**src/rtl/hash_msg_feeder.sv**
```systemverilog
// hash_msg_feeder: buffers host bytes in a small FIFO and streams one message
// at a time into a hash core, then waits for the core's completion level and
// captures its digest.
// Optional feature macro: HASH_FEEDER_DIGEST_CHECK_EN adds exp_digest / match,
// a registered comparison of the captured digest against an expected value.
module hash_msg_feeder #(
  parameter int FIFO_DEPTH = 16
) (
  input  logic        clk,
  input  logic        rst,
  input  logic        start,
  input  logic [63:0] msg_len,
  input  logic        s_valid,
  input  logic [7:0]  s_data,
  output logic        s_ready,
  output logic        busy,
  output logic        M_valid,
  output logic [63:0] C_in,
  output logic [7:0]  M,
  input  logic        hash_ready,
  input  logic [31:0] digest_in,
  output logic        done,
`ifdef HASH_FEEDER_DIGEST_CHECK_EN
  input  logic [31:0] exp_digest,
  output logic [0:0]  match,
`endif
  output logic [31:0] digest
);

  localparam int AW = (FIFO_DEPTH > 1) ? $clog2(FIFO_DEPTH) : 1;

  typedef enum logic [1:0] {
    IDLE = 2'd0,
    SEND = 2'd1,
    WAIT = 2'd2
  } state_t;

  state_t state_r;
  state_t state_nxt_s;

  // Byte buffer storage and bookkeeping
  logic [7:0]    mem_r [FIFO_DEPTH];
  logic [AW-1:0] wr_ptr_r;
  logic [AW-1:0] rd_ptr_r;
  logic [AW:0]   count_r;
  logic          full_s;
  logic          empty_s;
  logic          push_s;
  logic          pop_s;

  // Message and output registers
  logic [63:0]   remaining_r;
  logic [63:0]   c_in_r;
  logic          m_valid_r;
  logic [7:0]    m_r;
  logic          done_r;
  logic [31:0]   digest_r;
  logic          armed_r;

  // Per-cycle control decoded from the FSM
  logic          load_s;
  logic          emit_zero_s;
  logic          capture_s;

  assign full_s  = (count_r == (AW+1)'(FIFO_DEPTH));
  assign empty_s = (count_r == {(AW+1){1'b0}});
  assign push_s  = s_valid & ~full_s;

  assign s_ready = ~full_s;
  assign busy    = (state_r != IDLE);
  assign M_valid = m_valid_r;
  assign M       = m_r;
  assign C_in    = c_in_r;
  assign done    = done_r;
  assign digest  = digest_r;

  // FSM state register
  always_ff @(posedge clk) begin
    if (rst) begin
      state_r <= IDLE;
    end else begin
      state_r <= state_nxt_s;
    end
  end

  // Next-state and per-cycle control decode
  always_comb begin
    state_nxt_s = state_r;
    load_s      = 1'b0;
    pop_s       = 1'b0;
    emit_zero_s = 1'b0;
    capture_s   = 1'b0;
    case (state_r)
      IDLE: begin
        if (start) begin
          load_s      = 1'b1;
          state_nxt_s = SEND;
        end else begin
          state_nxt_s = IDLE;
        end
      end
      SEND: begin
        // remaining is only zero here on entry with a zero-length message:
        // the last real byte always moves the FSM straight to WAIT.
        if (remaining_r == 64'd0) begin
          emit_zero_s = 1'b1;
          state_nxt_s = WAIT;
        end else if (!empty_s) begin
          pop_s = 1'b1;
          if (remaining_r == 64'd1) begin
            state_nxt_s = WAIT;
          end else begin
            state_nxt_s = SEND;
          end
        end else begin
          state_nxt_s = SEND;
        end
      end
      WAIT: begin
        if (armed_r && hash_ready) begin
          capture_s   = 1'b1;
          state_nxt_s = IDLE;
        end else begin
          state_nxt_s = WAIT;
        end
      end
      default: begin
        state_nxt_s = IDLE;
      end
    endcase
  end

  // FIFO storage write port (contents need no reset; occupancy is reset)
  always_ff @(posedge clk) begin
    if (push_s) begin
      mem_r[wr_ptr_r] <= s_data;
    end
  end

  // FIFO pointers and occupancy; push and pop in one cycle cancel out
  always_ff @(posedge clk) begin
    if (rst) begin
      wr_ptr_r <= {AW{1'b0}};
      rd_ptr_r <= {AW{1'b0}};
      count_r  <= {(AW+1){1'b0}};
    end else begin
      if (push_s) begin
        wr_ptr_r <= wr_ptr_r + AW'(1'b1);
      end
      if (pop_s) begin
        rd_ptr_r <= rd_ptr_r + AW'(1'b1);
      end
      case ({push_s, pop_s})
        2'b10:   count_r <= count_r + (AW+1)'(1'b1);
        2'b01:   count_r <= count_r - (AW+1)'(1'b1);
        default: count_r <= count_r;
      endcase
    end
  end

  // Message length, byte stream to the core, and digest capture
  always_ff @(posedge clk) begin
    if (rst) begin
      c_in_r      <= 64'd0;
      remaining_r <= 64'd0;
      m_valid_r   <= 1'b0;
      m_r         <= 8'h00;
      done_r      <= 1'b0;
      digest_r    <= 32'h0000_0000;
    end else begin
      if (load_s) begin
        c_in_r      <= msg_len;
        remaining_r <= msg_len;
      end else if (pop_s) begin
        remaining_r <= remaining_r - 64'd1;
      end
      m_valid_r <= pop_s | emit_zero_s;
      if (pop_s) begin
        m_r <= mem_r[rd_ptr_r];
      end else if (emit_zero_s) begin
        m_r <= 8'h00;
      end
      done_r <= capture_s;
      if (capture_s) begin
        digest_r <= digest_in;
      end
    end
  end

  // Completion arming: a level already high when WAIT is entered is stale,
  // so the core must be seen low at least once in WAIT before it counts.
  always_ff @(posedge clk) begin
    if (rst) begin
      armed_r <= 1'b0;
    end else if (state_r != WAIT) begin
      armed_r <= 1'b0;
    end else if (!hash_ready) begin
      armed_r <= 1'b1;
    end
  end

`ifdef HASH_FEEDER_DIGEST_CHECK_EN
  logic match_r;
  assign match = match_r;

  // Digest comparison, updated together with the done pulse
  always_ff @(posedge clk) begin
    if (rst) begin
      match_r <= 1'b0;
    end else if (capture_s) begin
      match_r <= (digest_in == exp_digest);
    end
  end
`endif

endmodule

```
**config.mk**
```make
export PLATFORM = ihp-sg13g2
export DESIGN_NAME = hash_msg_feeder
export DESIGN_NICKNAME = d
export VERILOG_FILES = /design/src/rtl/hash_msg_feeder.sv
export SDC_FILE = /design/constraint.sdc
export NUM_CORES = 1
export LEC_CHECK = 0
export BUFFER_PORTS_ARGS = -buffer_cell sg13g2_buf_2
export CORE_UTILIZATION = 30
export CTS_CLUSTER_SIZE = 8
export DETAILED_ROUTE_END_ITERATION = 6
export PLACE_DENSITY_LB_ADDON = 0.08
export SYNTH_ARGS = -nofsm -noshare
export SYNTH_HDL_FRONTEND = slang
export SYNTH_SLANG_ARGS = --single-unit
```
**constraint.sdc**
```tcl
create_clock -name clk -period 1.59 [get_ports clk]
set_input_delay 0.318 -clock clk [delete_from_list [all_inputs] [get_ports clk]]
set_output_delay 0.318 -clock clk [all_outputs]
set_load 0.02 [all_outputs]
```
* After elaboration in Yosys (flattened, before gate mapping) *
Memory sizes are Yosys's and may differ from the RTL's. A register that Yosys moved wholly into a read port is not among the register bits.
Cells that the tools add are included.

word-level totals
  bits in registers = 186
  bits in latches = 0
  bits in writable memories = 128
  bits in read-only memories = 0
  output and inout bits = 108
  logic and storage cells = 60
  memories kept = 1

memories
  name   depth  width  rd ports  clocked after Yosys merged registers in  write ports  RTL line  RTL
  mem_r  16     8      1         1                                        1            42        logic [7:0] mem_r [FIFO_DEPTH];

cells by class
  add/subtract/negate cells = 5
  $mul = 0
  divide/modulo/power cells = 0
  order comparisons = 0
  eq/ne operators = 7
  shifts and indexed selects = 0
  muxes and demuxes = 24
  bitwise logic cells = 3
  reductions and logical operators = 9

operators by type and width
  kind                                                number
  two-way mux 64 bit                                  2
  == test 64 x 1 -> 1 bit, second input constant      1
  zero test 64 bit                                    1
  subtractor 64 x 1 -> 64 bit, second input constant  1
  two-way mux 8 bit                                   2
  two-way mux 1 bit                                   12
  case mux 5 bit (2 select lines)                     1
  adder 4 x 1 -> 4 bit, second input constant         2
  two-way mux 2 bit                                   4
  two-way mux 4 bit                                   2
  nonzero test 2 bit                                  4
  case mux 2 bit (3 select lines)                     1
  adder 5 x 1 -> 5 bit, second input constant         1
  == test 5 bit, second input constant                1
  zero test 5 bit                                     1
  subtractor 5 x 1 -> 5 bit, second input constant    1
  == test 2 x 1 -> 1 bit, second input constant       2
  == test 2 bit, second input constant                2
  zero test 2 bit                                     1
  != test 2 bit, second input constant                1
  OR reduction 2 bit                                  1
  AND 1 bit                                           1
  logical AND 1 bit                                   1
  inverter 1 bit                                      1
  bitwise OR 1 bit                                    1

* Depth between registers and ports, before layout *
Gate-level depths: netlist (run 1).

  depth in word-level cells = 6
  depth in mapped cells = 12
  gate-level depth less buffers = 7

* Least setup slack after synthesis (run 1) *
No wires, ideal clock.

  path type = reg2reg
  from = register count_r[0]
  to = memory mem_r[15][7]
  library setup time = 0.122 ns
  arrival = 1.543 ns
  data required time = 1.468 ns
  path slack = -0.076 ns
  stages on the path, launching flop included = 11
  buffers on the path = 4
  period minus slack after synthesis = 1.666 ns
  path through = dfrbpq_1 > buf_1 > nor4_1 > nand2_1 > and2_1 > buf_1 > and3_1 > buf_2 > nand3_1 > buf_2 > mux2_1

between the ends
  word-level cells in the longest chain between the ends = 5

ends and longest elaborated chain
  element                                  RTL line  RTL
  start, declared                          45        logic [AW:0] count_r;
  start signal, assigned                   145       count_r <= {(AW+1){1'b0}};
  start signal, assigned                   154       2'b10: count_r <= count_r + (AW+1)'(1'b1);
  start signal, assigned                   155       2'b01: count_r <= count_r - (AW+1)'(1'b1);
  == test 5 bit                            65        assign full_s = (count_r == (AW+1)'(FIFO_DEPTH));
  inverter 1 bit                           --
  net s_ready                              15        output logic s_ready,
  AND 1 bit                                67        assign push_s = s_valid & ~full_s;
  two-way mux 1 bit                        135       if (push_s) begin
  two-way mux 1 bit (not written as such)  136       mem_r[wr_ptr_r] <= s_data;
  end, declared                            42

The timed path passes the listed nets, and every way through them passes these cells.

* Final worst setup path (run 1) *
  from = register remaining_r[22]
  to = register remaining_r[43]

between the ends
  word-level cells in the longest chain between the ends = 4

ends and longest elaborated chain
  element                                                                              RTL line  RTL
  start, declared                                                                      52        logic [63:0] remaining_r;
  start signal, assigned                                                               173       remaining_r <= msg_len;
  start signal, assigned                                                               175       remaining_r <= remaining_r - 64'd1;
  parallel branches: the longest is 4 deep, another holds subtractor 64 x 1 -> 64 bit  --

Parallel ways; which one is timed is not known. The select of a mux whose other input is x is not followed.
A chain may end at the register's enable or synchronous reset.

==> results.py, run 1 <==
metrics = {
    "synth": {
        "ys_ff_latch": 318,
        "yosys.area_share.simple": 0.148,
        "syn_area_per_cell_um2": 20.0,
        "synth-compound-area-share": 0.0803,
        "yosys.area_share.xor_xnor": 0.0123,
        "synth_area_leader_cell": "dfrbpq_1",
        "synth_comb_area_leader": "simple AND/OR/NAND/NOR gates",
        "synthesis.area_um2": 27100,
        "yosys_warnings": 1,
        "synth_area_leaders": "dfrbpq_1 (57%), mux2_1 (9.0%), nand2_1 (6.1%), a21oi_1 (5.6%), mux4_1 (5.6%)",
        "netlist_instances": 1356,
        "muxShareOfSynthArea": 0.146,
        "seq_area_frac_synth": 0.574,
        "synth_cell_type_count": 34,
        "yosys.area.top_type_share": 0.574,
        "synth_flop_cell": "dfrbpq_1",
    },
    "routing": {
        "drtPass1Iterations": 4,
        "via_per_inst": 5.43,
        "num_vias": 11263,
        "routed_wl_um": 60900,
        "wl_per_cell_um": 29.4,
        "ant_nets": 0,
        "metal4_length_um": 699,
        "top_layer": "Metal5",
        "drc": 0,
        "dr.first_iter.drc_count": 513,
        "wl_metal2_um": 34300,
        "dr_wl_metal3_um": 25900,
    },
    "critical_path": {
        "critPathLaunchType": "flip-flop",
        "crit_type": "reg2reg",
        "max_stage_delay_ps": 240,
        "arrival_ps": 1820,
        "crit_required_ps": 1740,
        "rrSetupSlack_ps": -80,
        "rr_startpoint": "remaining_r[22]",
        "worstPathMaxFanout": 6,
        "cp_cell_sequence": "nor3_2 -> nand4_1 -> buf_4 -> nor3_2 -> nand4_1 -> buf_4 -> nor4_2 -> buf_2 -> a21o_1 -> a21oi_2",
        "r2r.worst_path.cells": 10,
        "r2r-end": "remaining_r[43]",
        "worst_path_max_delay_cell": "nand4_1",
        "endpoint_kind": "flip-flop",
    },
    "layout": {
        "stdcell_area_um2": 35400,
        "fillers": 5598,
        "post-route-util": 0.395,
        "antenna_cells": 0,
        "finalNetCount": 2185,
        "finalNonFillerCells": 2075,
        "drive_above_1_share": 0.194,
        "syn_to_final_growth_pct": 30.5,
    },
    "global_routing": {
        "grt_pass1_vias": 12133,
        "grt_first_pass_wirelength_um": 90200,
        "antenna_found_initial": 0,
        "track_usage": 0.0699,
        "grt_max_degree": 9,
        "grt.overflow.total": 0,
    },
    "clock_tree": {
        "ctsHoldBuffers": 0,
        "clock-sinks": 318,
        "cts-root-buf": "buf_16",
        "cts_buffers": 49,
        "clk_latency_ps": 280,
        "cts.clk_slew.worst_paths_ps": 30,
        "cts-htree-levels": 3,
        "ctsLongestPathBuffers": 3,
        "cts_tree": "done",
    },
    "placement": {
        "io_buffers": 216,
        "place_ws_ps": -237,
        "place_congestion": 0.451,
        "place_area_um2": 32600,
        "hpwl_um": 46900,
        "placed_cells": 2010,
    },
    "hold_path": {
        "hold_start": "digest_in[7]",
        "holdPathStages": 3,
        "holdCritPathClass": "in2reg",
        "min_to": "digest[7]",
    },
    "floorplanning": {
        "core-area_um2": 89700,
        "dieArea_um2": 113000,
        "num_rows": 79,
        "io_pins": 217,
        "die_w_um": 336,
        "start_util": 0.302,
        "die_y_um": 336,
        "tap-cell-count": 0,
    },
    "timing": {
        "fmax_mhz": 598,
        "final.setup.tns_ps": -732,
        "skew_ps": 8.69,
        "slew_violations": 0,
        "relSlewSlack": 0.852,
        "fin_ws_ps": -81.5,
        "period_needed_ps": 1670,
        "worstMarginPinSlew_ps": 372,
        "rsz0062_at_grt": "yes",
        "finalSetupViolations": 24,
        "drv_fanout": 0,
        "timing.final.hold_violations": 0,
        "final_min_period_over_clock_period": 1.05,
    },
    "power": {
        "swShare": 0.181,
        "power.density_nw_per_um2": 601,
        "switching_power_mw": 3.85,
        "clkPwrFrac": 0.325,
        "total_leakage_power_nw": 3580,
        "ir_drop_mv": 7.36,
        "p_int_mw": 17.4,
        "seqPwrFrac": 0.566,
        "pwr-share-comb": 0.109,
    },
    "job": {
        "cap_violations": 0,
    },
    "status": {
        "status": "finished with violations",
        "violations": "negative setup slack",
    },
}
-- per-layer routing --
layer / GRT usage / vias up
Metal3: 0.108 / 65
Metal2: 0.177 / 5040
Metal4: 0.000938 / 2
Metal1: - / 6156
Metal5: 0 / -
-- how the worst max path moves through the flow --
stage | startpoint | end | slack, ps | cells after the start
after global placement | remaining_r[9] | remaining_r[43] | -290 | 11
after global routing | remaining_r[10] | remaining_r[43] | -200 | 11
after CTS | remaining_r[10] | remaining_r[43] | -110 | 11
final | remaining_r[22] | remaining_r[43] | -80 | 10
after floorplan | remaining_r[0] | remaining_r[42] | -1 | 10
after detailed placement | remaining_r[10] | remaining_r[43] | -240 | 11
-- cells by family after synthesis --
kind of cell              count (synthesis)
muxes                                   174
buffers and inverters                   141
and+or+nand+nor                         469
xor gates and xnor gates                 23
other                                     1
DFF                                     318
AOI/OAI and AO/OA                       230
-- cell usage in the layout (no fill, tap or decap), types with 7 or more instances in the layout --
cell,n
mux4_1,40
dfrbpq_1,317
nand3b_1,10
nand2_2,8
o21ai_1,30
mux2_1,134
nor4_2,12
xnor2_1,15
nor2_1,46
inv_1,17
a22oi_1,18
nand2b_1,8
nor3_1,19
buf_4,18
xor2_1,8
nand2_1,220
and2_1,29
buf_2,253
nor2b_1,18
nand4_1,10
or3_1,7
a21oi_1,153
a21oi_2,19
nor4_1,8
tiehi,318
nand3_1,36
buf_16,51
buf_8,20
buf_1,183
-- cells in the mapped netlist (all sizes together), types with 6 or more instances --
cell type / instances
a21oi: 172
a22oi: 18
and2: 29
and4: 8
buf: 124
dfrbpq: 318
inv: 17
mux2: 134
mux4: 40
nand2: 228
nand2b: 8
nand3: 36
nand3b: 10
nand4: 10
nor2: 52
nor2b: 24
nor3: 24
nor4: 20
o21ai: 30
or3: 7
or4: 6
xnor2: 15
xor2: 8
-- through the flow --
stage          total power, mW  hold WS, ps
2_1_floorplan             13.4          260
3_3_place_gp              14.3          285
3_5_place_dp              14.3          289
4_1_cts                   21.4          151
5_1_grt                   22.0          156
6_report                  21.3          214
-- registers in the layout, summed over array words and instances, names as in the netlist, named ones only --
register,flops
mem_r,128
armed_r,1
M_valid,1
state_r,2
remaining_r,64
done,1
digest,32
C_in,64
rd_ptr_r,4
M,8
count_r,5
wr_ptr_r,4
-- timing repair --
action | 4_1_cts | 5_1_grt
setup buffers | 11 | 7
setup endpoints to repair | 84 | 110
gates cloned | 0 | 0
pin swaps | 45 | 34
gates resized for setup | 36 | 36
-- power groups by stage --
stage / logic (mW) / registers [mW] / clock network, mW
floorplan: 1.34 / 12.1 / 0
global placement: 2.17 / 12.1 / 0
detailed placement: 2.18 / 12.1 / 0
CTS: 2.29 / 12.0 / 7.07
global route: 2.57 / 12.1 / 7.36
finish: 2.32 / 12.0 / 6.92
-- layout make-up --
class / count / area (µm²) / area share
sequential: 318 / 15600 / 0.440
clock inverter: 1 / 7.26 / 0.000205
inverter: 17 / 92.5 / 0.00261
tie: 318 / 2310 / 0.0652
multi-input combinational: 896 / 10800 / 0.304
clock buffer: 49 / 2220 / 0.0628
timing repair buffer: 476 / 4450 / 0.126
-- worst max-delay path: cells and delay by family (launching register included) --
kind,cells,cell delay (ps)
AND/OR/NAND/NOR,5,770
flip-flops,1,200
AO/OA/AOI/OAI,2,170
buffers and inverters,3,410
Power figures use the tool's default switching activity.
==> inputs of run 2 (changes only) <==
- ABC_AREA: unset -> 1
- GPL_TIMING_DRIVEN: unset -> 0
==> run 2 against run 1 <==
- the run still ends with negative setup slack unresolved
- sequential share of layout area is 3.2 points lower
- first-iteration DRC count up 55%
- synthesized cell count increased by 35%
- power is 2.0% higher
- flip-flop and latch count did not move
- critical path type unchanged
- largest cell class unchanged
==> results.py, run 2 <==
metrics = {
    "timing": {
        "rsz0062_at_grt": "yes",
        "skew_ps": 5.46,
        "slew_violations": 0,
        "finalSetupViolations": 86,
        "worstMarginPinSlew_ps": 496,
        "hold_slack_ps": 198,
        "fin_ws_ps": -391,
        "fmax_mhz": 505,
        "relSlewSlack": 0.802,
        "period_needed_ps": 1980,
        "final_min_period_over_clock_period": 1.25,
        "final.setup.tns_ps": -25440,
        "drv_fanout": 0,
        "timing.final.hold_violations": 0,
    },
    "global_routing": {
        "grt_pass1_vias": 15558,
        "grt_max_degree": 9,
        "antenna_found_initial": 0,
        "grt.overflow.total": 0,
        "grt_first_pass_wirelength_um": 122000,
        "track_usage": 0.0942,
    },
    "floorplanning": {
        "tap-cell-count": 0,
        "start_util": 0.304,
        "dieArea_um2": 116000,
        "die_w_um": 341,
        "die_y_um": 341,
        "num_rows": 80,
        "core-area_um2": 92300,
        "io_pins": 217,
    },
    "placement": {
        "io_buffers": 215,
        "hpwl_um": 66600,
        "place_congestion": 0.495,
    },
    "critical_path": {
        "rrSetupSlack_ps": -390,
        "worst_path_max_delay_cell": "nor3_1",
        "critPathLaunchType": "flip-flop",
        "endpoint_kind": "flip-flop",
        "crit_type": "reg2reg",
        "max_stage_delay_ps": 410,
        "worstPathMaxFanout": 8,
        "arrival_ps": 2130,
        "r2r.worst_path.cells": 13,
        "r2r-end": "remaining_r[26]",
        "cp_cell_sequence": "nor2_1 -> inv_1 -> nor3_1 -> nand3_1 -> buf_2 -> nand2_2 -> inv_2 -> buf_8 -> buf_4 -> buf_16 -> a221oi_1 -> nor2_2 -> a21oi_2",
        "crit_required_ps": 1740,
        "critical_path.startpoint": "remaining_r[29]",
        "rr_startpoint": "remaining_r[29]",
    },
    "synth": {
        "synth_area_leader_cell": "dfrbpq_1",
        "synth_flop_cell": "dfrbpq_1",
        "synth_cell_type_count": 30,
        "synthesis.area_um2": 28100,
        "yosysMostFrequentCell": "nand2_1",
        "netlist_instances": 1826,
        "yosys.area.top_type_share": 0.555,
        "synthTopCellsByCount": "nand2_1 (347), dfrbpq_1 (318), o21ai_1 (280), a21oi_1 (257), inv_1 (170)",
        "synth_area_leaders": "dfrbpq_1 (56%), o21ai_1 (9.1%), nand2_1 (9.0%), a21oi_1 (8.3%), inv_1 (3.3%)",
        "yosys_warnings": 1,
        "ys_ff_latch": 318,
        "seq_area_frac_synth": 0.555,
        "syn_area_per_cell_um2": 15.4,
    },
    "layout": {
        "multi_input_area_um2": 11100,
        "largest_reg_flops": 128,
        "seqCellArea_um2": 15600,
        "fillers": 5884,
        "finalNetCount": 2783,
        "antenna_cells": 0,
        "layout_common_cells": "tiehi (318), nand2_1 (312), dfrbpq_1 (307)",
        "syn_to_final_growth_pct": 36.1,
        "final_common_cell": "tiehi",
        "drive_above_1_share": 0.197,
        "regMostFlops": "mem_r",
    },
    "power": {
        "p_int_mw": 17.3,
        "swShare": 0.203,
        "seqPwrFrac": 0.545,
        "total_leakage_power_nw": 3570,
        "switching_power_mw": 4.41,
        "pwr-share-comb": 0.132,
        "power.density_nw_per_um2": 569,
        "clkPwrFrac": 0.323,
        "ir_drop_mv": 24.5,
    },
    "clock_tree": {
        "cts_buffers": 49,
        "ctsLongestPathBuffers": 3,
        "clock-sinks": 318,
        "cts-htree-levels": 3,
        "cts_tree": "done",
        "clk_latency_ps": 280,
        "ctsHoldBuffers": 0,
        "cts-root-buf": "buf_16",
        "cts.clk_slew.worst_paths_ps": 30,
    },
    "routing": {
        "dr.first_iter.drc_count": 793,
        "routed_wl_um": 85400,
        "ant_nets": 0,
        "via_per_inst": 5.53,
        "drc": 0,
        "num_vias": 14774,
        "metal4_length_um": 2770,
        "dr_wl_metal3_um": 43300,
        "drtPass1Iterations": 5,
        "wl_metal2_um": 39300,
        "wl_per_cell_um": 32.0,
    },
    "status": {
        "violations": "negative setup slack",
        "status": "finished with violations",
    },
    "hold_path": {
        "holdPathStages": 2,
        "holdCritPathClass": "in2reg",
        "min_to": "armed_r",
        "hold_start": "hash_ready",
    },
    "job": {
        "cap_violations": 0,
    },
}
run 2: cell count changes after synthesis, moves of 27 or more:
cell     delta
nand2_1   +119
a21oi_1    +88
mux4_1     -40
mux2_1    -134
o21ai_1   +250
nor2_1     +27
inv_1     +153
a21o_1     +31
run 2: cells by family (layout without fill, tap and decap cells):
family                    Yosys count  count (layout)  share of synthesized area
AOI/OAI and AO/OA                 596             596                      0.200
xor gates and xnor gates           12              12                    0.00621
DFF                               318             318                      0.555
buffers and inverters             294             824                     0.0662
other                               1             318                   0.000259
and+or+nand+nor                   605             605                      0.172
run 2: area by class of cell:
class,instances,area share
plain buffers,117,0.0292
clock buffers,49,0.0582
clock inverters,1,0.000190
inverters,173,0.0259
multi-input cells,1213,0.290
flip-flops and latches,318,0.408
tie cells,318,0.0604
repair buffers,484,0.128
run 2: critical path, delay by kind of cell, from the launching register on:
family,cells,cell delay [ps]
AND/OR/NAND/NOR,5,880
AO/OA/AOI/OAI,2,260
flip-flops,1,180
buffers and inverters,6,530
run 2: worst max path at each step:
stage	end	slack, ps	cells after the start
floorplan	count_r[4]	7	17
global placement	M[7]	-940	11
detailed placement	M[7]	-1320	13
CTS	remaining_r[20]	-310	17
global route	remaining_r[15]	-480	16
finish	remaining_r[26]	-390	13
run 2: stage by stage:
| stage | setup slack [ps] | total power [mW] | cells | instance area, µm² | utilization |
|---|---|---|---|---|---|
| after floorplan | 6.75 | 13.2 | 2143 | 30400 | - |
| after global placement | -944 | 14.0 | 2358 | 32300 | 0.350 |
| after detailed placement | -1320 | 14.2 | 2469 | 33100 | 0.359 |
| after CTS | -305 | 21.6 | 2634 | 37300 | 0.404 |
| after global routing | -481 | 22.5 | 2673 | 38200 | 0.414 |
| final | -391 | 21.7 | 2673 | 38200 | 0.414 |
run 2: what timing repair did:
item,CTS,global route
gates resized for setup,218,110
pin swaps,63,58
setup buffers,134,63
endpoints found under the setup margin,275,208
run 2: power groups by stage:
stage	logic (mW)	registers, mW	clock network, mW
global placement	2.13	11.9	0
finish	2.86	11.8	7.02
floorplan	1.28	11.9	0
detailed placement	2.25	11.9	0
CTS	2.71	11.8	7.11
global route	3.16	11.9	7.42
run 2: metal layers:
metal / part of all wire / vias up / global-route usage
Metal3: 0.51 / 276 / 0.173
Metal1: - / 7710 / -
Metal5: 0.00084 / - / 0
Metal4: 0.032 / 5 / 0.00400
Metal2: 0.46 / 6783 / 0.202
==> inputs of run 3 (changes only) <==
- CTS_BUF_LIST: unset -> sg13g2_buf_16
- GPL_TIMING_DRIVEN: 0 -> unset
==> run 3 against run 2 <==
- the run still ends with negative setup slack unresolved
- register-to-register slack better by 190 ps
- routed wire length shrank 19%
- die area did not move
- global-route usage fell by 1.8 points
- flip-flop and latch count unchanged
- maximum frequency up 11%
==> results.py, run 3 (synthesized netlist as in run 2, its figures left out) <==
metrics = {
    "clock_tree": {
        "clk_latency_ps": 280,
        "cts-htree-levels": 3,
        "cts_buffers": 49,
        "cts-root-buf": "buf_16",
        "clock-sinks": 318,
        "cts.clk_slew.worst_paths_ps": 30,
        "cts_tree": "done",
        "ctsHoldBuffers": 0,
        "ctsLongestPathBuffers": 3,
    },
    "layout": {
        "layout_common_cells": "tiehi (318), dfrbpq_1 (316), buf_1 (310)",
        "antenna_cells": 0,
        "post-route-util": 0.416,
        "drive_above_1_share": 0.187,
        "stdcell_area_um2": 38400,
        "finalNetCount": 2825,
        "finalNonFillerCells": 2715,
        "syn_to_final_growth_pct": 37.0,
        "final_common_cell": "tiehi",
        "largest_reg_flops": 128,
        "fillers": 5900,
        "regMostFlops": "mem_r",
    },
    "placement": {
        "io_buffers": 216,
        "hpwl_um": 54400,
        "place_congestion": 0.488,
        "placed_cells": 2615,
        "place_area_um2": 34700,
        "place_ws_ps": -539,
    },
    "critical_path": {
        "rrSetupSlack_ps": -200,
        "worstPathMaxFanout": 3,
        "crit_required_ps": 1750,
        "rr_startpoint": "remaining_r[18]",
        "crit_type": "reg2reg",
        "endpoint_kind": "flip-flop",
        "crit_family": "simple AND/OR/NAND/NOR gates",
        "max_stage_delay_ps": 190,
        "worst_path_max_delay_cell": "dfrbpq_2",
        "arrival_ps": 1950,
        "r2r-end": "remaining_r[39]",
        "cp_cell_sequence": "inv_2 -> nand2b_1 -> nor3_2 -> nand3_1 -> buf_4 -> buf_1 -> buf_8 -> nor2_2 -> inv_2 -> nor2_2 -> nand2_2 -> nor2_2 -> nand2_2 -> buf_1 -> buf_1 -> nor4_2 -> nand3b_1 -> a21oi_1",
        "cp_num_buf_inv": 7,
        "r2r.worst_path.cells": 18,
        "critPathLaunchType": "flip-flop",
    },
    "floorplanning": {
        "die_y_um": 341,
        "num_rows": 80,
        "die_w_um": 341,
        "io_pins": 217,
        "tap-cell-count": 0,
        "dieArea_um2": 116000,
        "core-area_um2": 92300,
        "start_util": 0.304,
    },
    "routing": {
        "top_layer": "Metal4",
        "metal4_length_um": 734,
        "via_per_inst": 5.24,
        "drtPass1Iterations": 4,
        "wl_metal2_um": 34200,
        "drc": 0,
        "wl_per_cell_um": 25.3,
        "dr.first_iter.drc_count": 572,
        "routed_wl_um": 68800,
        "dr_wl_metal3_um": 33900,
        "num_vias": 14230,
        "ant_nets": 0,
    },
    "timing": {
        "finalSetupViolations": 86,
        "rsz0062_at_grt": "yes",
        "relSlewSlack": 0.868,
        "final_min_period_over_clock_period": 1.13,
        "skew_ps": 6.54,
        "worstMarginPinSlew_ps": 332,
        "slew_violations": 0,
        "drv_fanout": 0,
        "fmax_mhz": 558,
        "period_needed_ps": 1790,
        "timing.final.hold_violations": 0,
        "fin_ws_ps": -201,
        "final.setup.tns_ps": -9870,
    },
    "global_routing": {
        "antenna_found_initial": 0,
        "grt_first_pass_wirelength_um": 104000,
        "grt.overflow.total": 0,
        "track_usage": 0.0762,
        "grt_max_degree": 9,
        "grt_pass1_vias": 15144,
    },
    "power": {
        "ir_drop_mv": 10.2,
        "total_leakage_power_nw": 3550,
        "power.density_nw_per_um2": 560,
    },
    "hold_path": {
        "holdPathStages": 2,
        "holdCritPathClass": "in2reg",
        "hold_start": "hash_ready",
        "min_to": "armed_r",
    },
    "job": {
        "cap_violations": 0,
    },
    "status": {
        "status": "finished with violations",
        "violations": "negative setup slack",
    },
}
run 3: power by group:
group          switching [mW]  total (mW)  internal, mW
Sequential              0.193        11.8          11.6
Clock                    2.49        6.98          4.49
Combinational            1.49        2.75          1.25
Total                    4.18        21.5          17.3
run 3: worst max path at each step:
stage	from	end	slack, ps	depth (start not counted)
floorplan	remaining_r[1]	count_r[4]	7	17
global placement	remaining_r[18]	count_r[4]	-550	15
detailed placement	remaining_r[18]	count_r[4]	-540	15
CTS	remaining_r[18]	count_r[4]	-270	16
global route	remaining_r[18]	count_r[4]	-390	16
finish	remaining_r[18]	remaining_r[39]	-200	18
run 3: metrics by stage:
stage	hold slack, ps	power [mW]
3_5_place_dp	278	14.3
5_1_grt	161	22.3
2_1_floorplan	268	13.2
6_report	200	21.5
3_3_place_gp	274	14.3
4_1_cts	146	21.6
run 3: per-layer routing:
| layer | vias up | global-route usage |
|---|---|---|
| Metal1 | 7781 | - |
| Metal2 | 6354 | 0.168 |
| Metal3 | 95 | 0.139 |
| Metal4 | 0 | 0.000509 |
| Metal5 | - | 0 |
run 3: layout make-up:
type	instances	area, µm²	area share
clock buffer	49	2220	0.0578
timing repair buffer	643	6300	0.164
inverter	173	973	0.0253
clock inverter	1	7.26	0.000189
tie	318	2310	0.0601
multi-input combinational	1213	11000	0.287
sequential	318	15600	0.406
run 3: timing repair:
action                                  4_1_cts  5_1_grt
setup buffers                                36       21
pin swaps                                    36       35
resized for setup                           107       85
endpoints found under the setup margin      149      161
hold endpoints to repair                      0        0
